The PDK used here is ASAP7 with modified .lib files: the timing, capacitance and power values were changed, while the .lef, .gds and wire RC files are unchanged. All results below are for the modified .lib, and differ from what the original PDK gives.

## src/rtl/rom_loader_pkg.sv

```systemverilog
// Shared definitions for the boot-time ROM loader: FSM states, the default
// frame start byte and the largest image the instruction memory can hold.
package loader_pkg;

    // Loader FSM states, in frame order followed by the two terminal states.
    typedef enum logic [2:0] {
        IDLE,
        LEN_HI,
        LEN_LO,
        DATA_HI,
        DATA_LO,
        CHECK,
        DONE,
        ERROR
    } state_e;

    // Byte that opens every frame.
    localparam logic [7:0] MAGIC_DEFAULT = 8'hA5;

    // Instruction memory depth in 16-bit words (15-bit word address).
    localparam int unsigned MAX_WORDS = 32768;
    localparam logic [15:0] MAX_LEN   = 16'(MAX_WORDS);

    // True while a frame is being received (header, payload or checksum).
    function automatic logic isFrameState(input state_e s);
        return (s == LEN_HI) || (s == LEN_LO) || (s == DATA_HI) ||
               (s == DATA_LO) || (s == CHECK);
    endfunction

endpackage

```

## src/rtl/rom_loader_if.sv

```systemverilog
// Byte stream in from the UART receiver and word write port out to the
// instruction memory, bundled so the loader and its neighbours share one bus.
interface rom_loader_if;

    logic [7:0]  rx_data;
    logic        rx_valid;
    logic        rom_we;
    logic [14:0] rom_addr;
    logic [15:0] rom_wdata;

    // The loader: consumes received bytes, drives the memory write port.
    modport master (
        input  rx_data,
        input  rx_valid,
        output rom_we,
        output rom_addr,
        output rom_wdata
    );

    // The surroundings: byte source and instruction memory.
    modport slave (
        output rx_data,
        output rx_valid,
        input  rom_we,
        input  rom_addr,
        input  rom_wdata
    );

endinterface

```

## src/rtl/rom_loader_idle_timer.sv

```systemverilog
// Inter-byte watchdog: counts enabled cycles since the last clear and
// flags when the count reaches TIMEOUT_CYCLES. Saturates so it never wraps.
module idle_timer #(
    parameter int unsigned TIMEOUT_CYCLES = 27_000_000
) (
    input  logic clk,
    input  logic reset,
    input  logic clear,
    input  logic enable,
    output logic expired
);

    localparam int unsigned CW    = $clog2(TIMEOUT_CYCLES + 1);
    localparam logic [CW-1:0] LIMIT = CW'(TIMEOUT_CYCLES);

    logic [CW-1:0] count_q;
    logic [CW-1:0] count_d;

    // Clear wins over counting; counting stops once the limit is reached.
    always_comb begin
        count_d = count_q;
        if (clear) begin
            count_d = '0;
        end else if (enable && (count_q != LIMIT)) begin
            count_d = count_q + CW'(1);
        end
    end

    // Count register with synchronous reset.
    always_ff @(posedge clk) begin
        if (reset) begin
            count_q <= '0;
        end else begin
            count_q <= count_d;
        end
    end

    assign expired = enable && (count_q == LIMIT);

endmodule

```

## src/rtl/rom_loader.sv

```systemverilog
// Boot loader: receives a framed program image over the UART byte stream,
// writes it word by word into instruction memory and releases the CPU from
// reset only after a frame with a matching checksum has been fully loaded.
module rom_loader
    import loader_pkg::*;
#(
    parameter int unsigned TIMEOUT_CYCLES = 27_000_000,
    parameter logic [7:0]  MAGIC          = MAGIC_DEFAULT
) (
    input  logic         clk,
    input  logic         reset,
    rom_loader_if.master bus,
    output logic         cpu_reset,
    output logic         busy,
    output logic         done,
    output logic         error
);

    state_e      state_q,    state_d;
    logic [15:0] len_q,      len_d;
    logic [7:0]  wordHi_q,   wordHi_d;
    logic [15:0] wordCnt_q,  wordCnt_d;
    logic [7:0]  checksum_q, checksum_d;
    logic        romWe_q,    romWe_d;
    logic [14:0] romAddr_q,  romAddr_d;
    logic [15:0] romWdata_q, romWdata_d;

    logic        byteValid;
    logic [7:0]  rxByte;
    logic [15:0] lenRx;
    logic        timerClear;
    logic        timerEnable;
    logic        timerExpired;

    assign byteValid = bus.rx_valid;
    assign rxByte    = bus.rx_data;
    assign lenRx     = {len_q[15:8], rxByte};

    // Any received byte restarts the watchdog; it only runs mid-frame.
    assign timerClear  = byteValid;
    assign timerEnable = isFrameState(state_q);

    idle_timer #(
        .TIMEOUT_CYCLES(TIMEOUT_CYCLES)
    ) uIdleTimer (
        .clk    (clk),
        .reset  (reset),
        .clear  (timerClear),
        .enable (timerEnable),
        .expired(timerExpired)
    );

    // Next-state and datapath decode; MAGIC only restarts from a resting state.
    always_comb begin
        state_d    = state_q;
        len_d      = len_q;
        wordHi_d   = wordHi_q;
        wordCnt_d  = wordCnt_q;
        checksum_d = checksum_q;
        romWe_d    = 1'b0;
        romAddr_d  = romAddr_q;
        romWdata_d = romWdata_q;

        case (state_q)
            IDLE, DONE, ERROR: begin
                if (byteValid && (rxByte == MAGIC)) begin
                    state_d = LEN_HI;
                end
            end

            LEN_HI: begin
                if (byteValid) begin
                    len_d   = {rxByte, 8'h00};
                    state_d = LEN_LO;
                end else if (timerExpired) begin
                    state_d = ERROR;
                end
            end

            LEN_LO: begin
                if (byteValid) begin
                    len_d      = lenRx;
                    wordCnt_d  = '0;
                    checksum_d = '0;
                    if (lenRx > MAX_LEN) begin
                        state_d = ERROR;
                    end else if (lenRx == 16'd0) begin
                        state_d = CHECK;
                    end else begin
                        state_d = DATA_HI;
                    end
                end else if (timerExpired) begin
                    state_d = ERROR;
                end
            end

            DATA_HI: begin
                if (byteValid) begin
                    wordHi_d   = rxByte;
                    checksum_d = checksum_q + rxByte;
                    state_d    = DATA_LO;
                end else if (timerExpired) begin
                    state_d = ERROR;
                end
            end

            DATA_LO: begin
                if (byteValid) begin
                    romWe_d    = 1'b1;
                    romAddr_d  = wordCnt_q[14:0];
                    romWdata_d = {wordHi_q, rxByte};
                    checksum_d = checksum_q + rxByte;
                    wordCnt_d  = wordCnt_q + 16'd1;
                    if (wordCnt_q == (len_q - 16'd1)) begin
                        state_d = CHECK;
                    end else begin
                        state_d = DATA_HI;
                    end
                end else if (timerExpired) begin
                    state_d = ERROR;
                end
            end

            CHECK: begin
                if (byteValid) begin
                    if (rxByte == checksum_q) begin
                        state_d = DONE;
                    end else begin
                        state_d = ERROR;
                    end
                end else if (timerExpired) begin
                    state_d = ERROR;
                end
            end

            default: begin
                state_d = IDLE;
            end
        endcase
    end

    // State and datapath registers; reset abandons any frame in flight.
    always_ff @(posedge clk) begin
        if (reset) begin
            state_q    <= IDLE;
            len_q      <= '0;
            wordHi_q   <= '0;
            wordCnt_q  <= '0;
            checksum_q <= '0;
            romWe_q    <= 1'b0;
            romAddr_q  <= '0;
            romWdata_q <= '0;
        end else begin
            state_q    <= state_d;
            len_q      <= len_d;
            wordHi_q   <= wordHi_d;
            wordCnt_q  <= wordCnt_d;
            checksum_q <= checksum_d;
            romWe_q    <= romWe_d;
            romAddr_q  <= romAddr_d;
            romWdata_q <= romWdata_d;
        end
    end

    assign bus.rom_we    = romWe_q;
    assign bus.rom_addr  = romAddr_q;
    assign bus.rom_wdata = romWdata_q;

    // Status decodes straight from the state register so leaving DONE
    // re-asserts the CPU reset on the very edge the state changes.
    assign cpu_reset = (state_q != DONE);
    assign busy      = isFrameState(state_q);
    assign done      = (state_q == DONE);
    assign error     = (state_q == ERROR);

endmodule

```

## src/flat_wrapper.sv

```systemverilog
// flat-port wrapper written by rule: the top's interface ports become plain ports
module rom_loader_flat import loader_pkg::*;
#(
    parameter int unsigned TIMEOUT_CYCLES = 27_000_000,
    parameter logic [7:0]  MAGIC          = MAGIC_DEFAULT
)
  (clk, reset, cpu_reset, busy, done, error, bus_rx_data, bus_rx_valid, bus_rom_we, bus_rom_addr, bus_rom_wdata);
  rom_loader_if bus_i ();
  input  logic clk;
  input  logic reset;
  output logic cpu_reset;
  output logic busy;
  output logic done;
  output logic error;
  input wire logic [$bits(bus_i.rx_data)-1:0] bus_rx_data;
  input wire logic [$bits(bus_i.rx_valid)-1:0] bus_rx_valid;
  output wire logic [$bits(bus_i.rom_we)-1:0] bus_rom_we;
  output wire logic [$bits(bus_i.rom_addr)-1:0] bus_rom_addr;
  output wire logic [$bits(bus_i.rom_wdata)-1:0] bus_rom_wdata;
  assign bus_i.rx_data = bus_rx_data;
  assign bus_i.rx_valid = bus_rx_valid;
  assign bus_rom_we = bus_i.rom_we;
  assign bus_rom_addr = bus_i.rom_addr;
  assign bus_rom_wdata = bus_i.rom_wdata;
  rom_loader #(.TIMEOUT_CYCLES(TIMEOUT_CYCLES), .MAGIC(MAGIC)) u_core (.clk(clk), .reset(reset), .bus(bus_i), .cpu_reset(cpu_reset), .busy(busy), .done(done), .error(error));
endmodule
```

## config.mk

```make
export PLATFORM = asap7
export DESIGN_NAME = rom_loader_flat
export DESIGN_NICKNAME = d
export VERILOG_FILES = /design/src/rtl/rom_loader_pkg.sv /design/src/rtl/rom_loader_if.sv /design/src/rtl/rom_loader_idle_timer.sv /design/src/rtl/rom_loader.sv /design/src/flat_wrapper.sv
export SDC_FILE = /design/constraint.sdc
export NUM_CORES = 1
export LEC_CHECK = 0
export ABC_AREA = 1
export BUFFER_PORTS_ARGS = -buffer_cell BUFx4_ASAP7_75t_R
export CAP_MARGIN = 30
export CORE_MARGIN = 2.5
export CORE_UTILIZATION = 30
export CORNER = TC
export DETAILED_ROUTE_END_ITERATION = 8
export PLACE_DENSITY = 0.54
export SYNTH_ARGS = -nofsm -noshare
export SYNTH_HDL_FRONTEND = slang
export SYNTH_SLANG_ARGS = --single-unit
export TC_NLDM_LIB_FILES = /design/modified/asap7sc7p5t_AO_RVT_TT_nldm_211120.lib /design/modified/asap7sc7p5t_INVBUF_RVT_TT_nldm_220122.lib /design/modified/asap7sc7p5t_OA_RVT_TT_nldm_211120.lib /design/modified/asap7sc7p5t_SIMPLE_RVT_TT_nldm_211120.lib /design/modified/asap7sc7p5t_SEQ_RVT_TT_nldm_220123.lib
```

## constraint.sdc

```tcl
# times in ps, capacitances in fF
create_clock -name clk -period 270 [get_ports clk]
set_input_delay 40.5 -clock clk [delete_from_list [all_inputs] [get_ports clk]]
set_output_delay 40.5 -clock clk [all_outputs]
set_load 5 [all_outputs]
```

## asap7_excerpts/config.mk

```make
# From asap7/config.mk (excerpt)
# A value set with ?= is a default, which the design's own settings replace.
export DONT_USE_CELLS          = *x1p*_ASAP7* *xp*_ASAP7*
export DONT_USE_CELLS          += SDF* ICG*
export IO_PLACER_H             ?= M4
export IO_PLACER_V             ?= M5
export PLACE_DENSITY ?= 0.60
export MIN_ROUTING_LAYER       ?= M2
export MIN_CLK_ROUTING_LAYER   ?= M4
export MAX_ROUTING_LAYER       ?= M7
```

## asap7_excerpts/tech.lef

```lef
# From asap7/lef/asap7_tech_1x_201209.lef (excerpt)
LAYER M2
  TYPE ROUTING ;
  DIRECTION HORIZONTAL ;
  WIDTH 0.018 ;
  PITCH 0.045 0.036 ;
END M2
LAYER M3
  TYPE ROUTING ;
  DIRECTION VERTICAL ;
  PITCH 0.036 ;
  WIDTH 0.018 ;
END M3
LAYER M4
  TYPE ROUTING ;
  DIRECTION HORIZONTAL ;
  PITCH 0.048 ;
  WIDTH 0.024 ;
END M4
LAYER M5
  TYPE ROUTING ;
  DIRECTION VERTICAL ;
  PITCH 0.048 ;
  WIDTH 0.024 ;
END M5
LAYER M6
  TYPE ROUTING ;
  DIRECTION HORIZONTAL ;
  PITCH 0.064 ;
  WIDTH 0.032 ;
END M6
LAYER M7
  TYPE ROUTING ;
  DIRECTION VERTICAL ;
  PITCH 0.064 ;
  WIDTH 0.032 ;
  TYPE ROUTING ;
  DIRECTION VERTICAL ;
END M7
# From asap7/lef/asap7sc7p5t_28_R_1x_220121a.lef (excerpt)
SITE asap7sc7p5t
  CLASS CORE ;
  SIZE 0.054 BY 0.270 ;
END asap7sc7p5t
```

## asap7_excerpts/setRC.tcl

```tcl
# From asap7/setRC.tcl (excerpt)
# Resistance in kohm and capacitance in fF, per um of wire. Final timing uses extracted values instead.
set_layer_rc -layer M2 -resistance 4.62311E-02 -capacitance 1.84542E-01
set_layer_rc -layer M3 -resistance 3.63251E-02 -capacitance 1.53955E-01
set_layer_rc -layer M4 -resistance 2.03083E-02 -capacitance 1.89434E-01
set_layer_rc -layer M5 -resistance 1.93005E-02 -capacitance 1.71593E-01
set_layer_rc -layer M6 -resistance 1.18619E-02 -capacitance 1.76146E-01
set_layer_rc -layer M7 -resistance 1.25311E-02 -capacitance 1.47030E-01
set_wire_rc -signal -resistance 3.23151E-02 -capacitance 1.73323E-01
set_wire_rc -clock -resistance 5.13971E-02 -capacitance 1.44549E-01
```

## asap7_excerpts/modified/cells.lib

```liberty
/* modified .lib (not the original values) */
/* An excerpt, not the whole library; the values are the modified ones that the flow read. Cells:
   for some kinds of gate, the type with the most instances after synthesis (run 1). It also covers
   part of the worst setup path after synthesis (run 1). Delay tables are given for some arcs of
   that path, cut to the rows and columns near its slews and loads. Of an arc's conditions, only
   those that set its delay on the path are kept. The other tables are samples, cut to their first
   index points. Units and nominal conditions, the same in each file, are given once. Other cells,
   attributes and tables are omitted. */
/* /design/modified/asap7sc7p5t_AO_RVT_TT_nldm_211120.lib (modified) */
library (asap7sc7p5t_AO_RVT_TT_nldm_211120) {
  delay_model : table_lookup;
  capacitive_load_unit (1,ff);
  leakage_power_unit : "1pW";
  time_unit : "1ps";
  voltage_unit : "1V";
  input_threshold_pct_fall : 50;
  input_threshold_pct_rise : 50;
  nom_voltage : 0.7;
  output_threshold_pct_fall : 50;
  output_threshold_pct_rise : 50;
  slew_lower_threshold_pct_fall : 10;
  slew_lower_threshold_pct_rise : 10;
  slew_upper_threshold_pct_fall : 90;
  slew_upper_threshold_pct_rise : 90;
  lu_table_template (delay_template_7x7_x1) {
    variable_1 : input_net_transition;
    variable_2 : total_output_net_capacitance;
  }
  cell (AOI211x1_ASAP7_75t_R) {
    area : 0.17496;
    pin (Y) {
      direction : output;
      function : "(!A1 * !B * !C) + (!A2 * !B * !C)";
      max_capacitance : 46.08;
      timing () {
        related_pin : "B";
        timing_sense : negative_unate;
        timing_type : combinational;
        when : "(!A1 * A2 * !C)";
        cell_rise (delay_template_7x7_x1) {
          index_1 ("5, 10, 20");
          index_2 ("0.72, 1.44, 2.88");
          values ( \
            "10.6242, 14.1022, 20.9771", \
            "11.6483, 15.1488, 22.055", \
            "13.6882, 17.2277, 24.1337" \
          );
        }
      }
    }
    pin (A1) {
      direction : input;
      capacitance : 0.895274;
    }
    pin (A2) {
      direction : input;
      capacitance : 0.986513;
    }
    pin (B) {
      direction : input;
      capacitance : 0.959932;
    }
    pin (C) {
      direction : input;
      capacitance : 1.05097;
    }
  }
  cell (AOI21x1_ASAP7_75t_R) {
    area : 0.11664;
    leakage_power () {
      value : 76.1754;
    }
    pin (Y) {
      direction : output;
      function : "(!A1 * !B) + (!A2 * !B)";
      max_capacitance : 23.04;
    }
    pin (A1) {
      direction : input;
      capacitance : 1.21265;
    }
    pin (A2) {
      direction : input;
      capacitance : 1.04999;
    }
    pin (B) {
      direction : input;
      capacitance : 1.23646;
    }
  }
}
/* /design/modified/asap7sc7p5t_INVBUF_RVT_TT_nldm_220122.lib (modified) */
library (asap7sc7p5t_INVBUF_RVT_TT_nldm_211120) {
  lu_table_template (delay_template_7x7_x1) {
    variable_1 : input_net_transition;
    variable_2 : total_output_net_capacitance;
  }
  power_lut_template (power_template_7x7_x1) {
    variable_1 : input_transition_time;
    variable_2 : total_output_net_capacitance;
  }
  cell (BUFx2_ASAP7_75t_R) {
    area : 0.0729;
    leakage_power () {
      value : 107.777;
    }
    pin (Y) {
      direction : output;
      function : "A";
      max_capacitance : 92.16;
      timing () {
        related_pin : "A";
        timing_sense : positive_unate;
        timing_type : combinational;
        cell_rise (delay_template_7x7_x1) {
          index_1 ("5, 10");
          index_2 ("1.44, 2.88");
          values ( \
            "10.969, 13.1166", \
            "12.1204, 14.2229" \
          );
        }
      }
    }
    pin (A) {
      direction : input;
      capacitance : 0.55565;
    }
  }
  cell (INVx1_ASAP7_75t_R) {
    area : 0.04374;
    leakage_power () {
      value : 48.0893;
    }
    pin (Y) {
      direction : output;
      function : "!A";
      max_capacitance : 46.08;
      timing () {
        related_pin : "A";
        timing_sense : negative_unate;
        timing_type : combinational;
        cell_rise (delay_template_7x7_x1) {
          index_1 ("10, 20, 40");
          index_2 ("0.72, 1.44, 2.88");
          values ( \
            "5.3936, 7.20186, 10.734", \
            "7.18778, 9.46653, 13.1221", \
            "9.72774, 12.8331, 17.5064" \
          );
        }
      }
      internal_power () {
        related_pin : "A";
        rise_power (power_template_7x7_x1) {
          index_1 ("5, 10");
          index_2 ("0.72, 1.44");
          values ( \
            "0.102124, 0.104796", \
            "0.0976391, 0.10016" \
          );
        }
      }
    }
    pin (A) {
      direction : input;
      capacitance : 0.557935;
    }
  }
}
/* /design/modified/asap7sc7p5t_OA_RVT_TT_nldm_211120.lib (modified) */
library (asap7sc7p5t_OA_RVT_TT_nldm_211120) {
  lu_table_template (delay_template_7x7_x1) {
    variable_1 : input_net_transition;
    variable_2 : total_output_net_capacitance;
  }
  power_lut_template (power_template_7x7_x1) {
    variable_1 : input_transition_time;
    variable_2 : total_output_net_capacitance;
  }
  cell (OA21x2_ASAP7_75t_R) {
    area : 0.10206;
    leakage_power () {
      value : 108.471;
    }
    pin (Y) {
      direction : output;
      function : "(A1 * B) + (A2 * B)";
      max_capacitance : 92.16;
      timing () {
        related_pin : "A2";
        timing_sense : positive_unate;
        timing_type : combinational;
        cell_fall (delay_template_7x7_x1) {
          index_1 ("5, 10, 20");
          index_2 ("1.44, 2.88, 5.76");
          values ( \
            "20.8996, 23.9386, 28.9899", \
            "22.0993, 25.148, 30.1868", \
            "24.8718, 27.9194, 32.971" \
          );
        }
      }
      internal_power () {
        related_pin : "B";
        when : "(!A1 * A2)";
        rise_power (power_template_7x7_x1) {
          index_1 ("5, 10, 20");
          index_2 ("1.44, 2.88");
          values ( \
            "0.0995466, 0.104357", \
            "0.0974243, 0.10209", \
            "0.095026, 0.097186" \
          );
        }
      }
    }
    pin (A1) {
      direction : input;
      capacitance : 0.748823;
    }
    pin (A2) {
      direction : input;
      capacitance : 0.789603;
    }
    pin (B) {
      direction : input;
      capacitance : 0.773083;
    }
  }
}
/* /design/modified/asap7sc7p5t_SIMPLE_RVT_TT_nldm_211120.lib (modified) */
library (asap7sc7p5t_SIMPLE_RVT_TT_nldm_211120) {
  lu_table_template (delay_template_7x7_x1) {
    variable_1 : input_net_transition;
    variable_2 : total_output_net_capacitance;
  }
  cell (AND3x1_ASAP7_75t_R) {
    area : 0.08748;
    leakage_power () {
      value : 90.684;
    }
    pin (Y) {
      direction : output;
      function : "(A * B * C)";
      max_capacitance : 46.08;
      timing () {
        related_pin : "A";
        timing_sense : positive_unate;
        timing_type : combinational;
        cell_rise (delay_template_7x7_x1) {
          index_1 ("5, 10");
          index_2 ("0.72, 1.44, 2.88");
          values ( \
            "19.9319, 23.3739, 29.2603", \
            "21.1111, 24.5961, 30.4149" \
          );
        }
      }
    }
    pin (A) {
      direction : input;
      capacitance : 0.802067;
    }
    pin (B) {
      direction : input;
      capacitance : 0.7521;
    }
    pin (C) {
      direction : input;
      capacitance : 0.751114;
    }
  }
  cell (FAx1_ASAP7_75t_R) {
    area : 0.20412;
    leakage_power () {
      value : 195.214;
    }
    pin (CON) {
      direction : output;
      function : "(!A * !B) + (!A * !CI) + (!B * !CI)";
      max_capacitance : 46.08;
      timing () {
        related_pin : "CI";
        timing_sense : negative_unate;
        timing_type : combinational;
        when : "(A * !B)";
        cell_fall (delay_template_7x7_x1) {
          index_1 ("5, 10, 20");
          index_2 ("0.72, 1.44");
          values ( \
            "10.0226, 13.0574", \
            "11.2045, 14.2481", \
            "13.4086, 16.4714" \
          );
        }
      }
    }
    pin (SN) {
      direction : output;
      function : "(A * B * !CI) + (A * !B * CI) + (!A * B * CI) + (!A * !B * !CI)";
      max_capacitance : 46.08;
    }
    pin (A) {
      direction : input;
      capacitance : 1.69907;
    }
    pin (B) {
      direction : input;
      capacitance : 1.85694;
    }
    pin (CI) {
      direction : input;
      capacitance : 1.38985;
    }
  }
  cell (NAND2x1_ASAP7_75t_R) {
    area : 0.08748;
    leakage_power () {
      value : 79.3749;
    }
    pin (Y) {
      direction : output;
      function : "(!A) + (!B)";
      max_capacitance : 46.08;
      timing () {
        related_pin : "B";
        timing_sense : negative_unate;
        timing_type : combinational;
        cell_fall (delay_template_7x7_x1) {
          index_1 ("10, 20");
          index_2 ("0.72, 1.44, 2.88");
          values ( \
            "8.63235, 10.891, 15.2794", \
            "10.8287, 13.8953, 18.8104" \
          );
        }
      }
    }
    pin (A) {
      direction : input;
      capacitance : 1.0595;
    }
    pin (B) {
      direction : input;
      capacitance : 1.05965;
    }
  }
  cell (NOR2x1_ASAP7_75t_R) {
    area : 0.08748;
    leakage_power () {
      value : 86.9866;
    }
    pin (Y) {
      direction : output;
      function : "(!A * !B)";
      max_capacitance : 46.08;
      timing () {
        related_pin : "A";
        timing_sense : negative_unate;
        timing_type : combinational;
        cell_rise (delay_template_7x7_x1) {
          index_1 ("5, 10");
          index_2 ("0.72, 1.44");
          values ( \
            "7.88173, 10.2644", \
            "9.15863, 11.5601" \
          );
        }
      }
    }
    pin (A) {
      direction : input;
      capacitance : 1.0314;
    }
    pin (B) {
      direction : input;
      capacitance : 1.0477;
    }
  }
  cell (OR3x1_ASAP7_75t_R) {
    area : 0.08748;
    leakage_power () {
      value : 77.0535;
    }
    pin (Y) {
      direction : output;
      function : "(A) + (B) + (C)";
      max_capacitance : 46.08;
      timing () {
        related_pin : "C";
        timing_sense : positive_unate;
        timing_type : combinational;
        cell_fall (delay_template_7x7_x1) {
          index_1 ("5, 10, 20");
          index_2 ("0.72, 1.44");
          values ( \
            "16.7764, 18.9214", \
            "17.4444, 19.6025", \
            "18.6975, 20.8526" \
          );
        }
      }
    }
    pin (A) {
      direction : input;
      capacitance : 0.567849;
    }
    pin (B) {
      direction : input;
      capacitance : 0.53094;
    }
    pin (C) {
      direction : input;
      capacitance : 0.531214;
    }
  }
  cell (XOR2x2_ASAP7_75t_R) {
    area : 0.16038;
    leakage_power () {
      value : 131.612;
    }
    pin (Y) {
      direction : output;
      function : "(A * !B) + (!A * B)";
      max_capacitance : 92.16;
      timing () {
        related_pin : "B";
        timing_sense : negative_unate;
        timing_type : combinational;
        when : "A";
        cell_fall (delay_template_7x7_x1) {
          index_1 ("10, 20, 40, 80");
          index_2 ("1.44, 2.88");
          values ( \
            "26.3615, 29.2059", \
            "28.4092, 31.2503", \
            "31.5714, 34.4127", \
            "35.8919, 38.761" \
          );
        }
      }
    }
    pin (A) {
      direction : input;
      capacitance : 0.865587;
    }
    pin (B) {
      direction : input;
      capacitance : 0.913709;
    }
  }
}
/* /design/modified/asap7sc7p5t_SEQ_RVT_TT_nldm_220123.lib (modified) */
library (asap7sc7p5t_SEQ_RVT_TT_nldm_220123) {
  lu_table_template (delay_template_7x7) {
    variable_1 : input_net_transition;
    variable_2 : total_output_net_capacitance;
  }
  power_lut_template (passive_power_template_7x1) {
    variable_1 : input_transition_time;
  }
  cell (DFFHQNx1_ASAP7_75t_R) {
    area : 0.2916;
    leakage_power () {
      value : 126.355;
    }
    pin (QN) {
      direction : output;
      function : "IQN";
      max_capacitance : 46.08;
      timing () {
        related_pin : "CLK";
        timing_sense : non_unate;
        timing_type : rising_edge;
        cell_fall (delay_template_7x7) {
          index_1 ("5, 10");
          index_2 ("0.72, 1.44");
          values ( \
            "48.1203, 53.6668", \
            "49.9634, 55.5085" \
          );
        }
      }
    }
    pin (CLK) {
      direction : input;
      capacitance : 0.465241;
      internal_power () {
        when : "(!D * !QN)";
        fall_power (passive_power_template_7x1) {
          index_1 ("5, 10, 20");
          values ( \
            "0.464808, 0.462028, 0.45725" \
          );
        }
      }
    }
    pin (D) {
      direction : input;
      capacitance : 0.547646;
    }
    ff (IQN,IQNN) {
      clocked_on : "CLK";
      next_state : "!D";
    }
  }
}
```

(results with the modified .lib)
# ---- Use of the excerpt's cells after synthesis (run 1)
# cell n total_area_um2
set synth_cell_usage {}
lappend synth_cell_usage {INVx1 140 6.124}
lappend synth_cell_usage {DFFHQNx1 108 31.493}
lappend synth_cell_usage {OA21x2 90 9.185}
lappend synth_cell_usage {NOR2x1 56 4.899}
lappend synth_cell_usage {OR3x1 48 4.199}
lappend synth_cell_usage {AOI21x1 46 5.365}
lappend synth_cell_usage {NAND2x1 28 2.449}
lappend synth_cell_usage {BUFx2 23 1.677}
lappend synth_cell_usage {XOR2x2 20 3.208}
lappend synth_cell_usage {AND3x1 17 1.487}
lappend synth_cell_usage {FAx1 5 1.021}
lappend synth_cell_usage {AOI211x1 5 0.875}
lappend synth_cell_usage {{other types (24)} 171 18.619}
lappend synth_cell_usage {{all cells} 757 90.600}

# ---- Slew, load and delay along the worst setup path after synthesis (run 1)
# No wires, ideal clock.
dict set report synth_launch {
  path_kind {register to register}
  launch_clk_at_ps 0.0
}
# cell pins edge_in_out input_slew_ps fanout load_fF cell_delay_ps
set synth_path_arcs {}
lappend synth_path_arcs {DFFHQNx1 {CLK -> QN} {rise -> fall} 0.0 2 1.34 51.1}
lappend synth_path_arcs {INVx1 {A -> Y} {fall -> rise} 25.6 2 1.71 11.1}
lappend synth_path_arcs {NAND2x1 {B -> Y} {rise -> fall} 13.3 1 1.39 11.7}
lappend synth_path_arcs {FAx1 {CI -> CON} {fall -> rise} 14.1 2 1.95 22.1}
lappend synth_path_arcs {INVx1 {A -> Y} {rise -> fall} 40.2 1 0.53 7.5}
lappend synth_path_arcs {OR3x1 {C -> Y} {fall -> fall} 8.1 1 0.52 16.6}
lappend synth_path_arcs {OA211x2 {B -> Y} {fall -> fall} 6.4 1 0.56 29.1}
lappend synth_path_arcs {INVx1 {A -> Y} {fall -> rise} 11.1 1 1.39 7.3}
lappend synth_path_arcs {FAx1 {CI -> CON} {rise -> fall} 9.5 1 0.56 10.4}
lappend synth_path_arcs {INVx1 {A -> Y} {fall -> rise} 15.5 1 1.39 8.3}
lappend synth_path_arcs {FAx1 {CI -> CON} {rise -> fall} 10.1 1 1.39 14.1}
lappend synth_path_arcs {FAx1 {CI -> CON} {fall -> rise} 21.9 1 0.91 18.0}
lappend synth_path_arcs {XOR2x2 {B -> Y} {rise -> fall} 30.1 1 0.79 28.7}
lappend synth_path_arcs {OA21x2 {A2 -> Y} {fall -> fall} 9.3 1 0.96 20.9}
lappend synth_path_arcs {AOI211x1 {B -> Y} {fall -> rise} 8.6 1 0.55 10.5}
dict set report synth_capture {
  arrival_time_ps 267.5
  required_time_ps 247.5
  setup_slack_ps -19.9
}

(results with the modified .lib)
==> impl_table.tex, run 1 <==
\begin{tabular}{lr}
\hline
Metric & Value \\
\hline
\multicolumn{2}{l}{\textbf{Status}} \\
Outcome & finished with violations \\
Failing checks & setup timing \\
\multicolumn{2}{l}{\textbf{Logic synthesis}} \\
Top cell type by total area after synthesis & DFFHQNx1 \\
Net Count, Synth & 773 \\
Portion of synthesized cell area occupied by the leading cell type & 34.8\% \\
Number of library cell types mapped by synthesis & 36 \\
Xor and xnor area share after synthesis & 5.31\% \\
Main area contributors after synthesis & DFFHQNx1 (35\%), OA21x2 (10\%), INVx1 (6.8\%), AOI21x1 (5.9\%), NOR2x1 (5.4\%) \\
Sequential-to-total area share from yosys stat & 34.8\% \\
Synthesis-stage register bit count & 108 \\
Mapped cell area & 90.6 sq um \\
Simple-gate area share of the yosys netlist & 22.5\% \\
Synthesis Warnings & 1 \\
Combinational family with the most area after synthesis & compound AO/OA/AOI/OAI gates \\
Synth Area per Inst & 0.120 sq um \\
Synthesized netlist cell count & 757 \\
Post-synthesis share of cell area spent on full adders, half adders and majority gates & 1.13\% \\
Compound-Gate Fraction of Synth Area & 26.3\% \\
\multicolumn{2}{l}{\textbf{Setup path}} \\
Worst path arrival time & 319 ps \\
Kind of start point of the critical path & flip-flop \\
Required time at the worst-slack endpoint & 302 ps \\
Category of the worst setup path capture point & flip-flop \\
Setup CP Type & flip-flop to flip-flop \\
Start point of the critical path & u\_core.checksum\_q[0] \\
Cell count of the worst reg-to-reg path & 14 \\
Startpoint of the worst-slack reg-to-reg timing path & u\_core.checksum\_q[0] \\
Capturing instance or port of the critical path & u\_core.checksum\_q[7] \\
Reg2reg end & u\_core.checksum\_q[7] \\
Setup slack on the worst flop-to-flop path & -17 ps \\
Critical path fanouts, max & 2 \\
\multicolumn{2}{l}{\textbf{Global route}} \\
Global-route wire length before repair & 3060 microns \\
Global-route usage over all layers & 4.70\% \\
Global-route congestion overflow total & 0 \\
Number of global-route vias before repair & 5896 \\
Maximum number of pins on one net before global-route repair & 60 \\
\multicolumn{2}{l}{\textbf{Place}} \\
Placed cell count & 961 \\
Count of input and output buffers & 46 \\
Global placement routability congestion & 0.530 \\
DP HPWL & 1490 microns \\
\multicolumn{2}{l}{\textbf{Final layout}} \\
Area occupied by multi-input gates & 50.2 sq um \\
Layout fillers & 1478 \\
Final core area utilization & 36.0\% \\
Area grow syn2layout & 17.0\% \\
Final \#Nets & 868 \\
Fraction of final layout cells with drive strength greater than 1 & 37.3\% \\
Final Non-Filler Cells & 983 \\
Antenna Cells & 0 \\
Reg area & 31.5 sq um \\
\multicolumn{2}{l}{\textbf{Detailed routing}} \\
Wire length on M4 & 171 microns \\
M2 Wirelength & 880 microns \\
Routed wl M3 & 873 microns \\
Detail-routed net length per standard cell & 1.99 microns \\
Remaining design rule violation count & 0 \\
Routed wire length & 1960 microns \\
Via Count & 6415 \\
Post-route antenna net violation count & 0 \\
Drt first pass iters & 2 \\
Vias per cell & 6.53 \\
Initial DRC count & 128 \\
\multicolumn{2}{l}{\textbf{Clock network}} \\
H-Tree Level Count & 3 \\
CTS Buf Count & 9 \\
Clock latency on the worst-skew pair & 47 ps \\
Number of buffers on the longest clock path & 2 \\
Post-CTS Hold Buffers & 0 \\
Reg clk slew, reported paths & 26 ps \\
Clock sinks & 108 \\
TritonCTS clock tree & done \\
Root buf cell & BUFx4 \\
\multicolumn{2}{l}{\textbf{Timing}} \\
Achievable Freq & 3480 MHz \\
Post-route clock period utilization & 106\% \\
Setup repair after global routing missed its margin & yes \\
Setup slack after layout & -17.0 ps \\
Measured slew at the worst slew-check pin & 142 ps \\
Hold Slack & 14.4 ps \\
Number of hold-slack violations in the final timing report & 0 \\
Fin Clk Skew & 5.76 ps \\
Pins over their slew limit & 0 \\
Setup-failing EPs final & 2 \\
Final min period & 287 ps \\
Setup TNS after final layout & -27.4 ps \\
Max-slew headroom at the worst pin & 55.5\% \\
\multicolumn{2}{l}{\textbf{Floorplan}} \\
Boundary Pins & 47 \\
Number of placement rows & 63 \\
Die Wd & 22.4 microns \\
Die height & 22.4 microns \\
Total Die Area & 501 sq um \\
Starting utilization of the core area & 30.7\% \\
Area of the placeable core & 295 sq um \\
\multicolumn{2}{l}{\textbf{Hold path}} \\
Min-delay src & reset \\
Hold crit path type & input port to flip-flop \\
\multicolumn{2}{l}{\textbf{Flow run}} \\
Max capacitance violation total & 0 \\
\multicolumn{2}{l}{\textbf{Power}} \\
Relative contribution of the clock network to total power & 24.9\% \\
Switching Power & 0.460 mW \\
Internal power summed over all cells & 0.608 mW \\
Peak supply drop & 0.00354 V \\
Fraction of power spent switching nets & 43.1\% \\
Pwr Density & 10100 mW/mm\^{}2 \\
Leak Pwr & 75.7 nW \\
Proportion of power drawn by flip-flops and latches & 38.8\% \\
Combinational share of power & 36.2\% \\
\hline
\end{tabular}
[cell usage after synthesis]
| library cell | n |
|---|---|
| AO21x1 | 38 |
| OA21x2 | 90 |
| INVx4 | 2 |
| INVx3 | 1 |
| OR3x2 | 3 |
| FAx1 | 5 |
| OAI21x1 | 10 |
| OA211x2 | 25 |
| OR4x1 | 18 |
| BUFx2 | 23 |
| BUFx6f | 3 |
| BUFx3 | 2 |
| NAND2x1 | 28 |
| NOR2x2 | 1 |
| AOI21x1 | 46 |
| OR2x6 | 1 |
| NOR3x1 | 8 |
| INVx2 | 4 |
| AO22x1 | 1 |
| XNOR2x2 | 10 |
| AOI221x1 | 3 |
| AND2x2 | 15 |
| OR3x1 | 48 |
| OR2x2 | 14 |
| INVx1 | 140 |
| INVx6 | 1 |
| AOI22x1 | 1 |
| OR5x1 | 4 |
| NOR2x1 | 56 |
| XOR2x2 | 20 |
| AND4x1 | 2 |
| AO32x1 | 1 |
| AOI211x1 | 5 |
| DFFHQNx1 | 108 |
| AND3x1 | 17 |
| NAND2x2 | 3 |
[cell type report]
cell class	instances	area share, %
Clock buffer	9	0.866
Clock inverter	7	2.17
Inverter	148	6.35
Multi-Input combinational cell	473	47.3
Sequential cell	108	29.7
Tap cell	126	3.47
Timing Repair Buffer	112	10.1
[critical path, cell delays in order, from the launching register on]
cell and delay [ps]:
DFFHQNx1 59, INVx1 12, NAND2x1 12, FAx1 19
INVx1 7, OR3x1 17, OA211x2 31, INVx2 6
FAx1 10, INVx1 8, FAx1 14, FAx1 18
XOR2x2 29, OA21x2 21, AOI211x1 11
[registers in the layout, indices dropped and copies added (netlist names)]
signal,cells
u_core.uIdleTimer.count_q,25
u_core.bus.rom_addr,15
u_core.wordCnt_q,16
u_core.bus.rom_wdata,16
u_core.wordHi_q,8
u_core.len_q,16
u_core.checksum_q,8
u_core.state_q,3
u_core.bus.rom_we,1
[how the worst min path moves through the flow]
stage                         endpoint  slack (ps)  depth (start not counted)
3_3_place_gp    u_core.bus.rom_addr[7]          54                          1
2_1_floorplan          u_core.len_q[8]          44                          2
6_report          u_core.checksum_q[5]          14                          2
5_1_grt               u_core.len_q[14]          14                          2
3_5_place_dp   u_core.bus.rom_addr[11]          54                          1
4_1_cts           u_core.checksum_q[5]          14                          2
[layout by cell type, fill, tap and decap left out, drive strengths merged, types with 15 or more instances in the layout]
master,count
NAND2,31
OR4,18
BUF,121
OA21,90
OR2,15
XOR2,20
AOI21,46
DFFHQN,108
AND2,15
OR3,51
AO21,38
OA211,25
NOR2,57
AND3,17
INV,149
[through the flow]
stage	total power, mW	setup slack [ps]	instance area, sq um
2_1_floorplan	0.753	-18.6	90.6
3_3_place_gp	0.809	-18.4	102
3_5_place_dp	0.810	-20.6	102
4_1_cts	1.07	-17.8	105
5_1_grt	1.11	-26.3	106
6_report	1.07	-17.0	106
[metal layers]
| metal | global-route usage (%) | share of wire (%) | up-vias |
|---|---|---|---|
| M1 | - | - | 2666 |
| M2 | 11.1 | 45 | 3546 |
| M3 | 8.60 | 45 | 177 |
| M4 | 2.24 | 8.7 | 26 |
| M5 | 0.981 | 1.5 | 0 |
| M6 | 0 | 0 | 0 |
| M7 | 0 | 0 | - |
[power groups by stage]
stage | logic (mW) | registers, mW | clock network (mW)
2_1_floorplan | 0.317 | 0.436 | 0
3_3_place_gp | 0.377 | 0.432 | 0
3_5_place_dp | 0.378 | 0.432 | 0
4_1_cts | 0.380 | 0.415 | 0.274
5_1_grt | 0.409 | 0.416 | 0.287
6_report | 0.387 | 0.415 | 0.266
[timing repair]
action | 4_1_cts | 5_1_grt
setup buffers | 1 | 5
pin swaps | 0 | 3
gates resized for setup | 0 | 2
endpoints found under the setup margin | 2 | 11
[kinds of logic (layout without fill, tap and decap cells)]
logic type,after synthesis,after routing
AOI/OAI and AO/OA,220,220
xor gates and xnor gates,30,30
adders and majority gates,5,5
buffers and inverters,176,276
DFF,108,108
and+or+nand+nor,218,218
Power figures use the tool's default switching activity.
==> run 2: changes to the inputs <==
Settings changed: CORE_ASPECT_RATIO set to 1.25, TNS_END_PERCENT set to 30.
(results with the modified .lib)
==> run 2 against run 1 <==
The run still ends with setup timing unresolved. Maximum frequency decreased by 1.4%. Sequential power about the same. Clock-buffer cell count increased by 4. Critical path depth unchanged. Die area increased by 0.21%. Cell area decreased by 1.1%. Non-clock buffer count increased by 2. Routed wire length increased by 0.41%. Critical path type unchanged.
==> impl_table.tex, run 2 (synthesis results as in run 1) <==
\begin{tabular}{lr}
\hline
Metric & Value \\
\hline
\multicolumn{2}{l}{\textbf{Status}} \\
Outcome & finished with violations \\
Failing checks & setup timing \\
\multicolumn{2}{l}{\textbf{Detailed routing}} \\
Remaining design rule violation count & 0 \\
Post-route antenna net violation count & 0 \\
Drt first pass iters & 3 \\
Detail-routed net length per standard cell & 1.96 microns \\
Wire length on M4 & 112 microns \\
M2 Wirelength & 783 microns \\
Via Count & 6430 \\
Routed wl M3 & 1020 microns \\
Initial DRC count & 95 \\
Vias per cell & 6.42 \\
Routed wire length & 1960 microns \\
\multicolumn{2}{l}{\textbf{Setup path}} \\
Required time at the worst-slack endpoint & 299 ps \\
Category of the worst setup path capture point & flip-flop \\
Worst path arrival time & 320 ps \\
CP peak stage delay & 59 ps \\
Cell type with the highest occurrence count on the critical path & FAx1 \\
Setup slack on the worst flop-to-flop path & -21 ps \\
Setup CP Type & flip-flop to flip-flop \\
Slowest stage cell on the critical path & DFFHQNx1 \\
Reg2reg end & u\_core.checksum\_q[7] \\
Kind of start point of the critical path & flip-flop \\
Cell count of the worst reg-to-reg path & 14 \\
Startpoint of the worst-slack reg-to-reg timing path & u\_core.checksum\_q[0] \\
Crit-path cells & INVx1, NAND2x1, FAx1, INVx1, OR3x1, OA211x2, INVx2, FAx1, INVx1, FAx1, FAx1, XOR2x2, OA21x2, AOI211x1 \\
Critical path fanouts, max & 2 \\
\multicolumn{2}{l}{\textbf{Place}} \\
Global placement routability congestion & 0.553 \\
DP HPWL & 1530 microns \\
Total placed instance area & 103 sq um \\
Count of input and output buffers & 46 \\
Placed cell count & 984 \\
\multicolumn{2}{l}{\textbf{Timing}} \\
Setup repair after global routing missed its margin & yes \\
Measured slew at the worst slew-check pin & 69.6 ps \\
Setup-failing EPs final & 2 \\
Final min period & 291 ps \\
Number of hold-slack violations in the final timing report & 0 \\
Post-route clock period utilization & 108\% \\
Setup slack after layout & -20.9 ps \\
Achievable Freq & 3440 MHz \\
Fin Clk Skew & 3.88 ps \\
Max-slew headroom at the worst pin & 78.2\% \\
Hold Slack & 19.3 ps \\
Pins over their slew limit & 0 \\
\multicolumn{2}{l}{\textbf{Clock network}} \\
Clock sinks & 108 \\
Root buf cell & BUFx4 \\
CTS Buf Count & 9 \\
Post-CTS Hold Buffers & 0 \\
Number of buffers on the longest clock path & 2 \\
Clock latency on the worst-skew pair & 44 ps \\
H-Tree Level Count & 3 \\
Reg clk slew, reported paths & 23 ps \\
TritonCTS clock tree & done \\
\multicolumn{2}{l}{\textbf{Floorplan}} \\
Die Wd & 20.5 microns \\
Die height & 24.4 microns \\
Total Die Area & 502 sq um \\
Starting utilization of the core area & 30.5\% \\
Number of placement rows & 71 \\
Boundary Pins & 47 \\
Area of the placeable core & 297 sq um \\
\multicolumn{2}{l}{\textbf{Flow run}} \\
Max capacitance violation total & 0 \\
\multicolumn{2}{l}{\textbf{Power}} \\
Peak supply drop & 0.00265 V \\
Pwr Density & 9650 mW/mm\^{}2 \\
Leak Pwr & 75.1 nW \\
\multicolumn{2}{l}{\textbf{Final layout}} \\
Reg area & 31.5 sq um \\
Area grow syn2layout & 15.7\% \\
Area of all placed cells without fillers & 105 sq um \\
Layout fillers & 1488 \\
Final \#Nets & 870 \\
Commonest non-fill, non-tap cell in the layout & INVx1 \\
Final Non-Filler Cells & 1001 \\
Number of flip-flops in the largest register & 25 \\
Fraction of final layout cells with drive strength greater than 1 & 37.4\% \\
Area occupied by multi-input gates & 50.1 sq um \\
Register with the most flip-flops & u\_core.uIdleTimer.count\_q \\
Most frequent cells in the layout & INVx1 (139), DFFHQNx1 (108), OA21x2 (90) \\
Antenna Cells & 0 \\
\multicolumn{2}{l}{\textbf{Hold path}} \\
Min-delay src & reset \\
Worst hold path endpoint & u\_core.bus.rom\_we \\
Hold Path Depth & 2 \\
Hold crit path type & input port to flip-flop \\
\multicolumn{2}{l}{\textbf{Global route}} \\
Number of global-route vias before repair & 6027 \\
Global-route congestion overflow total & 0 \\
Global-route usage over all layers & 4.76\% \\
Maximum number of pins on one net before global-route repair & 31 \\
Global-route wire length before repair & 3090 microns \\
\hline
\end{tabular}
-- run 2: changes by cell type in the layout (fill, tap and decap cells not counted), sizes merged --
cell | previous run | this run
BUF | 121 | 127
CKINVDC | 6 | 0
INV | 149 | 151
-- run 2: what timing repair did --
action	CTS	global route
setup buffers	0	1
gates cloned	0	0
pin swaps	2	0
endpoints found under the setup margin	2	2
gates resized for setup	1	0
-- run 2: power by group --
part / total (mW) / internal, mW / switching (mW)
Combinational: 0.375 / 0.135 / 0.241
Sequential: 0.417 / 0.405 / 0.0116
Clock: 0.220 / 0.0617 / 0.158
Total: 1.01 / 0.601 / 0.410
-- run 2: stage by stage --
step                worst slack [ps]  util [%]  power [mW]  setup TNS, ps
floorplan                      -19.9         -       0.753          -28.0
global placement               -20.7      34.7       0.807          -30.7
detailed placement             -22.8      34.7       0.809          -35.8
CTS                            -19.8      35.3        1.02          -29.4
global route                   -31.7      35.3        1.05          -50.5
finish                         -20.9      35.3        1.01          -33.0
-- run 2: layer usage --
layer	part of all wire [%]	GRT usage (%)
M7	0	0
M6	0	0
M5	2.4	1.29
M4	5.7	1.51
M3	52	10.3
M2	40	9.79
-- run 2: worst max-delay path: cells and delay by family (launching register included) --
kind                       cells  cell delay [ps]
xor gates and xnor gates       1               29
adders and majority gates      4               62
AOI/OAI and AO/OA              3               63
DFF                            1               59
buffers and inverters          4               34
and+or+nand+nor                2               29
-- run 2: layout make-up --
type | instances | share of cell area, %
multi-input cells | 473 | 47.8
flip-flops and latches | 108 | 30.0
repair buffers | 114 | 10.3
inverters | 148 | 6.42
well taps | 142 | 3.95
clock buffers | 13 | 1.28
clock inverters | 3 | 0.264
-- run 2: how the worst max path moves through the flow --
stage | start | endpoint | cells after the start
2_1_floorplan | u_core.checksum_q[0] | u_core.checksum_q[7] | 14
3_3_place_gp | u_core.checksum_q[0] | u_core.checksum_q[7] | 14
3_5_place_dp | u_core.checksum_q[0] | u_core.checksum_q[7] | 14
4_1_cts | u_core.checksum_q[0] | u_core.checksum_q[7] | 14
5_1_grt | u_core.checksum_q[0] | u_core.checksum_q[7] | 14
6_report | u_core.checksum_q[0] | u_core.checksum_q[7] | 14
==> run 3: changes to the inputs <==
Settings changed: ABC_AREA 1 to not set, SKIP_LAST_GASP set to 1.
(results with the modified .lib)
==> run 3 against run 2 <==
The flow still finishes with violations (setup timing). Routed wire length fell by 11%. Maximum frequency fell by 3.4%. Clock power grew 15%. First-iteration DRC count rose by 17%. Cell area fell by 5.4%. Non-clock buffer count up 17. Worst hold slack worse by 3.5 ps. Cell count is 12% lower.
==> impl_table.tex, run 3 <==
\begin{tabular}{lr}
\hline
Metric & Value \\
\hline
\multicolumn{2}{l}{\textbf{Status}} \\
Outcome & finished with violations \\
Failing checks & setup timing \\
\multicolumn{2}{l}{\textbf{Place}} \\
DP HPWL & 1340 microns \\
Total placed instance area & 96.3 sq um \\
Global placement routability congestion & 0.529 \\
Count of input and output buffers & 46 \\
\multicolumn{2}{l}{\textbf{Logic synthesis}} \\
Synth Area per Inst & 0.131 sq um \\
Mapped cell area & 83.7 sq um \\
Synthesized netlist cell count & 641 \\
Sequential-to-total area share from yosys stat & 37.6\% \\
Main area contributors after synthesis & DFFHQNx1 (38\%), OA211x2 (7.1\%), NAND2x1 (5.3\%), XOR2x2 (4.2\%), INVx1 (3.7\%) \\
Synthesis Warnings & 1 \\
Most frequent cell after synthesis & DFFHQNx1 \\
Portion of synthesized cell area occupied by the leading cell type & 37.6\% \\
Asr flop ratio synth & 0\% \\
Most used DFF post-synth & DFFHQNx1 \\
Commonest cells post-synth & DFFHQNx1 (108), INVx1 (70), NAND2x1 (51), OA211x2 (51), BUFx2 (34) \\
Number of library cell types mapped by synthesis & 38 \\
Synthesis-stage register bit count & 108 \\
Top cell type by total area after synthesis & DFFHQNx1 \\
Net Count, Synth & 657 \\
\multicolumn{2}{l}{\textbf{Floorplan}} \\
Die Wd & 19.9 microns \\
Starting utilization of the core area & 30.7\% \\
Number of placement rows & 68 \\
Die height & 23.7 microns \\
Total Die Area & 472 sq um \\
Area of the placeable core & 273 sq um \\
Boundary Pins & 47 \\
\multicolumn{2}{l}{\textbf{Detailed routing}} \\
Drt first pass iters & 3 \\
M2 Wirelength & 732 microns \\
Post-route antenna net violation count & 0 \\
Vias per cell & 6.55 \\
Detail-routed net length per standard cell & 1.99 microns \\
Routed wire length & 1750 microns \\
Initial DRC count & 111 \\
Routed wl M3 & 872 microns \\
Max Used Layer & M5 \\
Remaining design rule violation count & 0 \\
Via Count & 5763 \\
Wire length on M4 & 112 microns \\
\multicolumn{2}{l}{\textbf{Global route}} \\
Maximum number of pins on one net before global-route repair & 51 \\
Global-route wire length before repair & 2790 microns \\
Global-route congestion overflow total & 0 \\
Number of global-route vias before repair & 5547 \\
Global-route usage over all layers & 4.57\% \\
\multicolumn{2}{l}{\textbf{Clock network}} \\
Number of buffers on the longest clock path & 2 \\
Clock latency on the worst-skew pair & 45 ps \\
Root buf cell & BUFx4 \\
Reg clk slew, reported paths & 24 ps \\
Resize count post-CTS & 0 \\
H-Tree Level Count & 3 \\
TritonCTS clock tree & done \\
Clock sinks & 108 \\
Post-CTS Hold Buffers & 0 \\
CTS Buf Count & 9 \\
\multicolumn{2}{l}{\textbf{Setup path}} \\
Kind of start point of the critical path & flip-flop \\
Slowest stage cell on the critical path & DFFHQNx1 \\
Setup CP Type & flip-flop to flip-flop \\
CP peak stage delay & 60 ps \\
Cell type with the highest occurrence count on the critical path & FAx1 \\
Worst path arrival time & 337 ps \\
Buf+Inv Stages, Crit Path & 2 \\
Critical path fanouts, max & 2 \\
Category of the worst setup path capture point & flip-flop \\
Required time at the worst-slack endpoint & 306 ps \\
Crit-path cells & INVx1, NAND2x1, FAx1, MAJx2, MAJx2, FAx1, INVx1, FAx1, FAx1, XOR2x2, AND4x1, OA21x2 \\
Category of cells accounting for the largest share of critical-path delay & adder cells \\
\multicolumn{2}{l}{\textbf{Power}} \\
Leak Pwr & 78.2 nW \\
Peak supply drop & 0.00254 V \\
Pwr Density & 6680 mW/mm\^{}2 \\
\multicolumn{2}{l}{\textbf{Timing}} \\
Setup slack after layout & -31.1 ps \\
Fin Clk Skew & 3.69 ps \\
Setup repair after global routing missed its margin & yes \\
Pins over their slew limit & 0 \\
Number of hold-slack violations in the final timing report & 0 \\
Achievable Freq & 3320 MHz \\
Setup TNS after final layout & -45.5 ps \\
Post-route clock period utilization & 112\% \\
Hold Slack & 15.8 ps \\
Final min period & 301 ps \\
Setup-failing EPs final & 4 \\
Max-slew headroom at the worst pin & 56.5\% \\
Measured slew at the worst slew-check pin & 139 ps \\
\multicolumn{2}{l}{\textbf{Hold path}} \\
Hold crit path type & input port to flip-flop \\
\multicolumn{2}{l}{\textbf{Final layout}} \\
Antenna Cells & 0 \\
Layout fillers & 1305 \\
Commonest non-fill, non-tap cell in the layout & DFFHQNx1 \\
Fraction of final layout cells with drive strength greater than 1 & 43.1\% \\
Register with the most flip-flops & u\_core.uIdleTimer.count\_q \\
Area grow syn2layout & 18.6\% \\
Number of flip-flops in the largest register & 25 \\
Area of all placed cells without fillers & 99.2 sq um \\
Final \#Nets & 755 \\
Most frequent cells in the layout & DFFHQNx1 (108), BUFx3 (82), INVx1 (70) \\
\multicolumn{2}{l}{\textbf{Flow run}} \\
Max capacitance violation total & 0 \\
\hline
\end{tabular}
## run 3: cell types whose count changed in the layout (fill, tap and decap cells not counted), moves of 15 or more
| cell | delta |
|---|---|
| OR3x1 | -20 |
| OA21x2 | -60 |
| AND3x1 | +15 |
| AOI21x1 | -36 |
| OA211x2 | +26 |
| AO21x1 | -24 |
| INVx1 | -69 |
| BUFx3 | +16 |
| NAND2x1 | +23 |
| NOR2x1 | -26 |
## run 3: through the flow
| stage | cells | setup slack [ps] | power [mW] | util (%) |
|---|---|---|---|---|
| 6_report | 880 | -31.1 | 0.663 | 36.4 |
| 4_1_cts | 879 | -31.3 | 0.669 | 36.4 |
| 2_1_floorplan | 641 | -34.1 | 0.419 | - |
| 5_1_grt | 880 | -41.5 | 0.682 | 36.4 |
| 3_5_place_dp | 863 | -33.3 | 0.428 | 35.3 |
| 3_3_place_gp | 863 | -30.1 | 0.428 | 35.3 |
## run 3: final cells by class
type                       count  area, sq um  share of cell area [%]
multi-input combinational    419         45.6                    45.9
tap                          136         3.97                    4.00
inverter                      70         3.06                    3.09
sequential                   108         31.5                    31.7
timing repair buffer         131         12.3                    12.4
clock buffer                   9        0.919                   0.926
clock inverter                 7         1.92                    1.94
## run 3: repair_timing
item	4_1_cts	5_1_grt
setup buffers	0	1
setup endpoints to repair	4	4
gates cloned	0	0
## run 3: layer usage
layer,vias to the layer above,track usage [%]
M6,0,0
M4,34,1.56
M3,172,9.22
M2,3185,10.0
M1,2372,-
M7,-,0
M5,0,1.32
## run 3: worst paths after layout
kind                            slack [ps]                       to               startpoint  cells after the start
worst max-delay path                   -31     u_core.checksum_q[7]     u_core.checksum_q[0]                     12
worst min-delay path                    16        u_core.state_q[2]                    reset                      2
worst max register to register         -31     u_core.checksum_q[7]     u_core.checksum_q[0]                     12
worst min register to register          59  u_core.bus.rom_addr[14]  u_core.bus.rom_addr[14]                      1
## run 3: report_power, final
part	internal (mW)	total (mW)	switching, mW
registers	0.381	0.381	0.000120
clock network	0.0602	0.252	0.192
logic	0.00773	0.0298	0.0220
total	0.449	0.663	0.214
## run 3: kinds of logic (layout without fill, tap and decap cells)
group                    count (synthesis)  in the layout  share of synthesized area, %
AO/OA/AOI/OAI                          139            139                          19.0
buffers and inverters                  114            217                          7.94
adder cells (fa/ha/maj)                  7              7                          1.53
flip-flops                             108            108                          37.6
AND/OR/NAND/NOR                        232            232                          26.1
XOR/XNOR                                41             41                          7.87
